`config.mk`:
```
export PLATFORM = asap7
export DESIGN_NAME = reg_write_arbiter
export DESIGN_NICKNAME = d
export VERILOG_FILES = /design/src/rtl/reg_write_arbiter.sv
export SDC_FILE = /design/constraint.sdc
export NUM_CORES = 1
export LEC_CHECK = 0
export ABC_AREA = 0
export BUFFER_PORTS_ARGS = -buffer_cell BUFx3_ASAP7_75t_R
export CAP_MARGIN = 10
export CORE_AREA = 1 1 8.7 8.9
export CORNER = WC
export DETAILED_ROUTE_END_ITERATION = 6
export DIE_AREA = 0 0 9.7 9.9
export PLACE_DENSITY = 0.79
export SLEW_MARGIN = 10
export SYNTH_ARGS = -nofsm -noshare
export SYNTH_HDL_FRONTEND = slang
export SYNTH_SLANG_ARGS = --single-unit
```
`constraint.sdc`:
```
# times in ps, capacitances in fF
create_clock -name clk -period 540 [get_ports clk]
set_clock_uncertainty 5 [all_clocks]
set_input_delay 108 -clock clk [delete_from_list [all_inputs] [get_ports clk]]
set_output_delay 108 -clock clk [all_outputs]
set_load 2 [all_outputs]
```
`src/rtl/reg_write_arbiter.sv`:
```
// reg_write_arbiter: round-robin arbiter sharing write access to a register bank via req/gnt handshake
module reg_write_arbiter #(
  parameter int WIDTH  = 8,
  parameter int NREQ   = 4,
  parameter int NREG   = 6,
  parameter int ADDR_W = 3
) (
  input  logic                   clk,
  input  logic                   rst,
  input  logic [NREQ-1:0]        req,
  input  logic [NREQ*ADDR_W-1:0] wr_addr,
  input  logic [NREQ*WIDTH-1:0]  wr_data,
  output logic [NREQ-1:0]        gnt,
  output logic [NREG-1:0]        reg_wen,
  output logic [WIDTH-1:0]       reg_in,
  output logic                   busy,
  output logic                   addr_err
);
  localparam int IW = $clog2(NREQ);
  typedef enum logic [1:0] {IDLE, GRANT, WRITE, RELEASE} state_t;
  state_t state, state_n;
  logic [IW-1:0] rr_last, rr_n, pick, idx;
  logic found, legal, err_n;
  logic [ADDR_W-1:0] addr_q, addr_n;
  logic [WIDTH-1:0] data_q, data_n, in_n;
  logic [NREQ-1:0] gnt_n;
  logic [NREG-1:0] wen_n;
  always_comb begin
    pick = '0;
    idx = '0;
    found = 1'b0;
    for (int k = 1; k <= NREQ; k++) begin
      idx = IW'((int'(rr_last) + k) % NREQ);
      if (!found && req[idx]) begin
        pick = idx;
        found = 1'b1;
      end
    end
  end
  assign legal = int'(addr_q) < NREG;
  always_comb begin
    state_n = state;
    rr_n = rr_last;
    gnt_n = gnt;
    wen_n = '0;
    in_n = reg_in;
    err_n = 1'b0;
    addr_n = addr_q;
    data_n = data_q;
    case (state)
      IDLE: if (found) begin
        state_n = GRANT;
        rr_n = pick;
        gnt_n = NREQ'(1) << pick;
        addr_n = wr_addr[int'(pick)*ADDR_W +: ADDR_W];
        data_n = wr_data[int'(pick)*WIDTH +: WIDTH];
      end
      GRANT: begin
        state_n = WRITE;
        wen_n = legal ? NREG'(1) << addr_q : '0;
        in_n = legal ? data_q : reg_in;
        err_n = !legal;
      end
      WRITE: state_n = RELEASE;
      RELEASE: if (!req[rr_last]) begin
        state_n = IDLE;
        gnt_n = '0;
      end
    endcase
  end
  always_ff @(posedge clk) begin
    if (rst) begin
      state <= IDLE;
      rr_last <= IW'(NREQ - 1);
      gnt <= '0;
      reg_wen <= '0;
      reg_in <= '0;
      busy <= 1'b0;
      addr_err <= 1'b0;
      addr_q <= '0;
      data_q <= '0;
    end else begin
      state <= state_n;
      rr_last <= rr_n;
      gnt <= gnt_n;
      reg_wen <= wen_n;
      reg_in <= in_n;
      busy <= state_n != IDLE;
      addr_err <= err_n;
      addr_q <= addr_n;
      data_q <= data_n;
    end
  end
endmodule
```
; After elaboration in Yosys (flattened, before gate mapping)
; Index checks and enable logic that the tools add are counted.
[word_totals]
output_inout_bits = 20
regBits = 35
in_bits = 50
word_cells = 70
[op_classes]
mul = 1
n_eq_ne = 5
n_reduce_logical = 15
n_mux = 24
order_cmp = 6
add_sub_neg = 4
shift = 4
n_bitwise = 2
[op_table]
columns = op, n
row1 = variable part select 32 x 6 -> 8 bit, 1
row2 = "less-than comparator 2 x 3 -> 1 bit, second input constant", 5
row3 = 2-to-1 mux 2 bit, 6
row4 = variable part select 12 x 5 -> 3 bit, 1
row5 = binary-select mux 1 bit (select 2 bit), 5
row6 = 2-to-1 mux 1 bit, 9
row7 = 2-to-1 mux 4 bit, 2
row8 = case mux 2 bit (4 select lines), 1
row9 = case mux 4 bit (2 select lines), 1
row10 = "<< shifter 1 x 3 -> 6 bit, first input constant", 1
row11 = "adder 2 x 1 -> 2 bit, second input constant", 2
row12 = "adder 2 bit, second input constant", 2
row13 = "equality test 2 bit, second input constant", 2
row14 = logical NOT 1 bit, 4
row15 = "multiplier 2 x 2 -> 4 bit, second input constant", 1
row16 = "!= test 2 bit, second input constant", 2
row17 = AND reduction 2 bit, 2
row18 = nonzero test 2 bit, 2
row19 = "<< shifter 1 x 2 -> 4 bit, first input constant", 1
row20 = logical AND 1 bit, 3
row21 = "less-than comparator 3 bit, second input constant", 1
row22 = AND reduction 3 bit, 1
row23 = OR reduction 3 bit, 1
row24 = "equality test 2 x 1 -> 1 bit, second input constant", 1
row25 = 3 further kinds, 4

; Depth between registers and ports, before layout
; Gate-level depths: netlist of the first run.
[logic_depth]
ltp_word = 16
mapped_depth = 8
mapped_depth_nobuf = 6

; Worst setup path before layout of the first run
; OpenSTA, ideal clock, no wires.
[synth_timing]
kind = reg-to-reg
start = register rr_last[1]
end = register data_q[7]
period_less_slack_ps = 458.8
slack_ps = 81.2
path_stages_with_launch = 9
t_required_ps = 508.2
arrival_time_ps = 426.9
n_path_buf = 2
setup_time_ps = 26.8
cell_sequence = DFFHQNx1 -> AND2x2 -> AO21x2 -> AOI221x1 -> BUFx4f -> AND2x4 -> OA21x2 -> OA211x2 -> BUFx6f
[synth_between]
elab_chain_len = 14
word_cells_on_any_way = 28
cone_classes = add/sub (4) / shift (1) / mux (16) / reduce/logical (7)
[synth_lines]
columns = item, line
row1 = from (decl), 22  ; logic [IW-1:0] rr_last, rr_n, pick, idx;
row2 = from (signal assigned), 74  ; rr_last <= IW'(NREQ - 1);
row3 = from (signal assigned), 84  ; rr_last <= rr_n;
row4 = adder 2 x 1 -> 2 bit, 33  ; idx = IW'((int'(rr_last) + k) % NREQ);
row5 = binary-select mux 1 bit (select 2 bit), 34  ; if (!found && req[idx]) begin
row6 = 2-to-1 mux 1 bit (not written as such), 34
row7 = 2-to-1 mux 1 bit, 34
row8 = logical NOT 1 bit, 34
row9 = logical AND 1 bit, 34
row10 = 2-to-1 mux 1 bit, 34
row11 = logical NOT 1 bit, 34
row12 = logical AND 1 bit, 34
row13 = 2-to-1 mux 1 bit, 34
row14 = logical NOT 1 bit, 34
row15 = logical AND 1 bit, 34
row16 = 2-to-1 mux 2 bit / 2-to-1 mux 1 bit (equally long branches), 34
row17 = variable part select 32 x 6 -> 8 bit / AND reduction 2 bit (equally long branches), -
row18 = to (signal assigned), 91  ; data_q <= data_n;
row19 = to (decl), 25  ; logic [WIDTH-1:0] data_q, data_n, in_n;
; Parallel ways exist; a longest one is shown, timed or not. The select of a mux whose other input is x is not followed.
; A chain may end at the register's enable or synchronous reset.

; Final worst setup path of the first run
[layout_timing]
start = register rr_last[1]
end = register data_q[1]
; Same word-level chain as after synthesis.

==> summary.md, run 1 <==
| Metric | Value |
|---|---|
| Status | completed |
| Critical-path cell list | INVx1 > AO32x1 > AO21x1 > AND3x1 > OR3x1 > OA211x2 |
| Cell Rows | 28 |
| Area contributors post-synth | DFFHQNx1, AND3x1, AND2x2 |
| End-of-flow core utilization | just over 60% |
| Hold Fails Final Rpt | 0 |
| Post-synthesis compound-gate area fraction | about a fifth |
| Async SR Flop Fraction | 0% |
| Netlist cell types | 27 |
| Critical-path top delay cell | DFFHQNx1 |
| Min Tclk post-route | 471 ps |
| Xor and xnor fraction of the mapped netlist area | 0% |
| Gr usage total | slightly above 7% |
| Syn Std Cell Area | 29.8 µm² |
| Starting density of the core | between 50% and 60% |
| Final Slew Violations | 0 |
| Final cycle utilization of the critical path | roughly 87% |
| Bufs on Longest Clock Path | 2 |
| DIE WIDTH | 9.70 µm |
| Final setup violation count | 0 |
| Clock-pin slew on the worst setup and hold paths | between 50 and 60 ps |
| First-pass GRT wire length | between 800 and 900 µm |
| Post-CTS Setup Inserts | 0 |
| Drt total wl | roughly 560 µm |
| Slew @ Worst Pin | 170 ps |
| DP Wirelength | between 400 and 500 µm |
| Worst VDD drop | 1.58 mV |
| Core area | ~58 µm² |
| Nature of the critical path endpoint | flip-flop |
| Vias in the first global route | 2131 |
| Main synth FF type | DFFHQNx1 |
| Share of layout cells above drive strength 1 | between 40% and 50% |
| Pwr dens | just under 5000 nW/µm² |
| M3 wire length | 255 µm |
| Antenna-violating nets left | 0 |
| Layout Cells excl Fill | roughly 360 |
| Clock Latency Late Sink | a little under 80 ps |
| Dpl cells | roughly 360 |
| CP bufs+invs | 1 |
| Length of the first detailed-routing pass in iterations | 2 |
| CP required | 591 ps |
| Cells after Synth | between 200 and 300 |
| Clock Sink Count | 35 |
| Die footprint | ~96 µm² |
| Routed via count | approximately 2200 |
| Max incr delay on CP | 120 ps |
| # diodes | 0 |
| Area Overhead vs Synth | 20.2% |
| Hold buffer count at CTS | 0 |
| DR vias/cell | 6.11 |
| M2 WL | around 210 µm |
| WL per Instance | roughly 1.5 µm |
| Largest net degree at the start of global routing | 25 |
| Fin Setup TNS | 0 ps |
| Total gr overflow | 0 |
| DRC Markers | 0 |
| WL M4 | between 40 and 50 µm |
| Sequential fraction of the synthesis area | between 30 and 40% |
| Register bit total from synthesis | 35 |
| Worst path arrival time | 523 ps |
| Synth Net Count | 307 |
| I/O Pins | 70 |
| Synth cell count leaders | DFFHQNx1, INVx1, AND3x1 |
| Top cell type's share of synthesized area | about a third |
| Htree depth | 2 |
| Crit path kind | flip-flop to flip-flop |
| Post-synthesis adder-cell area fraction | 0% |
| CTS tree | done |
| Rel. slew slack | 47.0% |
| Synthesis warning total | 1 |
| Simple logic cell fraction of the synthesized area | a little under a third |
| Inserted Clock Buffers | 5 |
| Final RePlAce weighted congestion | 0.501 |
| Crit path launch type | flip-flop |
| Layout net count | about 360 |
| Hold crit path type | input port to flip-flop |
| CTS Root Cell | BUFx2 |
| Port bufs | just under 70 |
| Max-cap violations | 0 |
| RSZ-0062 raised after global routing | no |
| Worst path top cell family by delay | compound AO/OA/AOI/OAI gates |
| Syn Area/Cell | about 0.12 µm² |
| 1st-iter DRT viols | 27 |
| Worst-path maximum fanout | 15 |
| Largest family of logic cells by synthesized area | simple AND/OR/NAND/NOR gates |
| Biggest area consumer among synthesized cells | DFFHQNx1 |
| Die Y | roughly 9.9 µm |
| Post_cts resized | 0 |
| Pleak | between 400 and 500 nW |
| Fmax | between 2 and 2.5 GHz |
[kinds of logic (layout without fill, tap and decap cells)]
family | Yosys count | after routing
compound gates | 51 | 51
flops | 35 | 35
simple gates | 106 | 106
buf+inv | 65 | 116
[stage by stage]
| stage | power (mW) | setup WS (ps) | instance area, µm² | hold slack (ps) |
|---|---|---|---|---|
| after floorplan | 0.132 | 81.2 | 29.8 | 86.8 |
| after global placement | 0.139 | 82.9 | 35.1 | 89.3 |
| after detailed placement | 0.139 | 78.3 | 35.1 | 91.9 |
| after CTS | 0.174 | 72.5 | 35.9 | 43.3 |
| after global routing | 0.179 | 56.9 | 35.9 | 39.6 |
| final | 0.173 | 68.8 | 35.9 | 45.6 |
[per-layer routing]
metal / global-route usage [%] / up-vias / share of wire (%)
M1: - / 942 / -
M2: 14.7 / 1109 / 38
M3: 13.3 / 123 / 46
M4: 2.48 / 50 / 8.0
M5: 4.27 / 0 / 8.6
M6: 0 / 0 / 0
M7: 0 / - / 0
[worst register-to-register path: stages, from the launching register on]
cell and delay (ps):
DFFHQNx1 120, INVx1 49, AO32x1 56, AO21x1 95, AND3x1 63, OR3x1 25, OA211x2 36
[placed cells by master, fill, tap and decap left out, types with 2 or more instances in the layout]
| master | synthesis | final |
|---|---|---|
| AO21x1 | 2 | 2 |
| AND3x1 | 30 | 30 |
| OA21x2 | 18 | 18 |
| BUFx3 | 4 | 70 |
| AND2x2 | 24 | 24 |
| OA211x2 | 17 | 17 |
| OR4x1 | 2 | 2 |
| OR3x1 | 24 | 24 |
| BUFx2 | 18 | 7 |
| INVx1 | 35 | 35 |
| DFFHQNx1 | 35 | 35 |
| NOR2x1 | 3 | 3 |
| OR2x2 | 2 | 2 |
| AOI21x1 | 5 | 5 |
| NAND2x1 | 20 | 20 |
[cell type report]
type | instances | area, µm²
fill | 343 | 22.1
multi-input combinational | 157 | 15.3
inverter | 35 | 1.53
sequential | 35 | 10.2
clock buffer | 6 | 0.569
timing repair buffer | 73 | 6.42
tap | 56 | 1.63
clock inverter | 2 | 0.175
[report_power, final]
part	internal, mW	switching (mW)
Combinational	0.0331	0.0267
Clock	0.0152	0.0212
Sequential	0.0706	0.00548
Total	0.119	0.0534
[sequential cells by signal, summed over array words and instances, names as in the netlist]
name,count
data_q,8
reg_in,8
reg_wen,6
gnt,4
addr_q,3
rr_last,2
state,2
addr_err,1
busy,1
[worst paths after layout]
check / depth (start not counted) / slack, ps / endpoint / start
setup / recovery: 6 / 69 / data_q[1]$_SDFFE_PP0P_ / rr_last[1]$_SDFFE_PP1P_
hold / removal: 2 / 46 / gnt[3]$_SDFFE_PP0P_ / rst
hold reg to reg: 1 / 84 / state[1]$_SDFF_PP0_ / state[0]$_SDFF_PP0_
setup reg to reg: 6 / 69 / data_q[1]$_SDFFE_PP0P_ / rr_last[1]$_SDFFE_PP1P_
Note: power is estimated with default switching activity, not from simulation.
==> inputs of run 2 (changes only) <==
--- a/config.mk
+++ b/config.mk
@@ -8,11 +8,12 @@
 export ABC_AREA = 0
 export BUFFER_PORTS_ARGS = -buffer_cell BUFx3_ASAP7_75t_R
 export CAP_MARGIN = 10
-export CORE_AREA = 1 1 8.7 8.9
+export CORE_AREA = 1 1 9.8 10
 export CORNER = WC
+export CTS_CLUSTER_DIAMETER = 20
 export DETAILED_ROUTE_END_ITERATION = 6
-export DIE_AREA = 0 0 9.7 9.9
-export PLACE_DENSITY = 0.79
+export DIE_AREA = 0 0 10.8 11
+export PLACE_DENSITY = 0.64
 export SLEW_MARGIN = 10
 export SYNTH_ARGS = -nofsm -noshare
 export SYNTH_HDL_FRONTEND = slang
==> constraint.sdc (replaced) <==
# times in ps, capacitances in fF
create_clock -name clk -period 440 [get_ports clk]
set_clock_uncertainty 5 [all_clocks]
set_input_delay 88 -clock clk [delete_from_list [all_inputs] [get_ports clk]]
set_output_delay 88 -clock clk [all_outputs]
set_load 2 [all_outputs]
==> summary.md, run 2 (synthesis results as in run 1) <==
| Metric | Value |
|---|---|
| Status | completed |
| R2r startpoint | rr_last[1]$_SDFFE_PP1P_ |
| Dpl cells | approximately 370 |
| Share of layout cells above drive strength 1 | 49.4% |
| Worst VDD drop | 1.73 mV |
| Flop2flop setup slack | about 16 ps |
| Fmax | 2.36 GHz |
| Setup slack at placement | -12.1 ps |
| Drt total wl | 601 µm |
| Setup WS post-layout | between 15 and 20 ps |
| Inserted Clock Buffers | 5 |
| R2R depth | 7 |
| Worst path arrival time | approximately 500 ps |
| Power, Total | between 0.2 and 0.25 mW |
| Largest net degree at the start of global routing | 24 |
| Worst-path maximum fanout | 14 |
| Layout Cells excl Fill | between 300 and 400 |
| Clock Sink Count | 35 |
| WL M4 | about 55 µm |
| M3 wire length | around 280 µm |
| Total gr overflow | 0 |
| Rel. slew slack | between 40% and 50% |
| Cell Rows | 33 |
| Htree depth | 2 |
| Hold Fails Final Rpt | 0 |
| Antenna-violating nets left | 0 |
| Port bufs | 69 |
| Bufs on Longest Clock Path | 2 |
| # diodes | 0 |
| FILL cells | 450 |
| Clock Latency Late Sink | between 70 and 80 ps |
| Pleak | 465 nW |
| CTS tree | done |
| CP required | roughly 500 ps |
| Gr usage total | between 6 and 7% |
| Crit path kind | flip-flop to flip-flop |
| Core area | roughly 80 µm² |
| Min Tclk post-route | about 420 ps |
| Length of the first detailed-routing pass in iterations | 3 |
| WL per Instance | 1.57 µm |
| DP Wirelength | 463 µm |
| Fin Setup TNS | 0 ps |
| Layout net count | 365 |
| Final Slew Violations | 0 |
| Max-cap violations | 0 |
| Final cycle utilization of the critical path | between 90% and 100% |
| CTS Root Cell | BUFx2 |
| I/O Pins | 70 |
| Setup crit end | data_q[1]$_SDFFE_PP0P_ |
| Area Overhead vs Synth | 23.8% |
| Vias in the first global route | 2184 |
| Highest-count cells in the layout ignoring fill and taps | BUFx3, DFFHQNx1, INVx1, AND3x1 |
| Nature of the critical path endpoint | flip-flop |
| DRC Markers | 0 |
| Final setup violation count | 0 |
| Clock-pin slew on the worst setup and hold paths | roughly 55 ps |
| Hold slack | 24.1 ps |
| Die footprint | approximately 120 µm² |
| Register area | 10.2 µm² |
| First-pass GRT wire length | ~960 µm |
| Starting density of the core | 38.3% |
| Pwr dens | between 5000 and 6000 nW/µm² |
| Critical path startpoint | rr_last[1]$_SDFFE_PP1P_ |
| Slew @ Worst Pin | between 150 and 200 ps |
| Reg2Reg Capture Point | data_q[1]$_SDFFE_PP0P_ |
| Final RePlAce weighted congestion | between 0.5 and 0.6 |
| Routed via count | around 2300 |
| Regs by FF count | data_q (8), reg_in (8), reg_wen (6) |
| 1st-iter DRT viols | 53 |
| RSZ-0062 raised after global routing | no |
| Crit path launch type | flip-flop |
| DR vias/cell | about 6 |
| Die Y | approximately 11 µm |
| Commonest non-fill, non-tap cell in the layout | BUFx3 |
| DIE WIDTH | roughly 11 µm |
| Hold crit path type | input port to flip-flop |
| Multi-input gate area | 15.5 µm² |
| M2 WL | 211 µm |
## run 2: final cells by class
cell class / count / area share, %
Multi-Input combinational cell: 158 / 42.0
Sequential cell: 35 / 27.6
Timing Repair Buffer: 80 / 19.0
Tap cell: 66 / 5.21
Inverter: 35 / 4.18
Clock buffer: 6 / 1.54
Clock inverter: 2 / 0.474
## run 2: worst max-delay path: stages, from the launching register on
cell      delay (ps)
DFFHQNx1         113
BUFx2             45
AND3x1            49
AOI221x1          32
BUFx3             53
AND3x1            34
OR3x1             43
OA211x2           48
## run 2: routing by layer
| metal | track usage, % | share of wire, % | vias up |
|---|---|---|---|
| M7 | 0 | 0 | - |
| M6 | 0 | 0 | 0 |
| M5 | 3.92 | 9.2 | 0 |
| M4 | 2.49 | 9.2 | 53 |
| M3 | 12.1 | 46 | 117 |
| M2 | 13.3 | 35 | 1122 |
| M1 | - | - | 962 |
## run 2: worst min path at each step
stage	from	endpoint	slack [ps]	depth (start not counted)
2_1_floorplan	state[0]$_SDFF_PP0_	state[1]$_SDFF_PP0_	87	1
3_3_place_gp	state[0]$_SDFF_PP0_	state[1]$_SDFF_PP0_	91	1
3_5_place_dp	state[0]$_SDFF_PP0_	state[1]$_SDFF_PP0_	91	1
4_1_cts	rst	gnt[3]$_SDFFE_PP0P_	23	2
5_1_grt	rst	gnt[3]$_SDFFE_PP0P_	17	2
6_report	rst	gnt[3]$_SDFFE_PP0P_	24	2
## run 2: power breakdown
| group | total [mW] | switching (mW) | internal, mW | leakage [nW] |
|---|---|---|---|---|
| sequential | 0.0930 | 0.00627 | 0.0867 | 96.7 |
| clock | 0.0449 | 0.0263 | 0.0186 | 11.8 |
| combinational | 0.0778 | 0.0344 | 0.0431 | 357 |
## run 2: repair_timing
item,4_1_cts,5_1_grt
gates resized for setup,0,2
pin swaps,1,0
gates cloned,1,0
hold buffers,0,0
setup endpoints to repair,11,9
setup buffers,2,0
## run 2: through the flow
stage               util (%)  area [µm²]
finish                  47.4        36.9
global route            47.4        36.9
CTS                     47.3        36.9
detailed placement      46.0        35.9
global placement        46.0        35.9
floorplan                  -        29.9
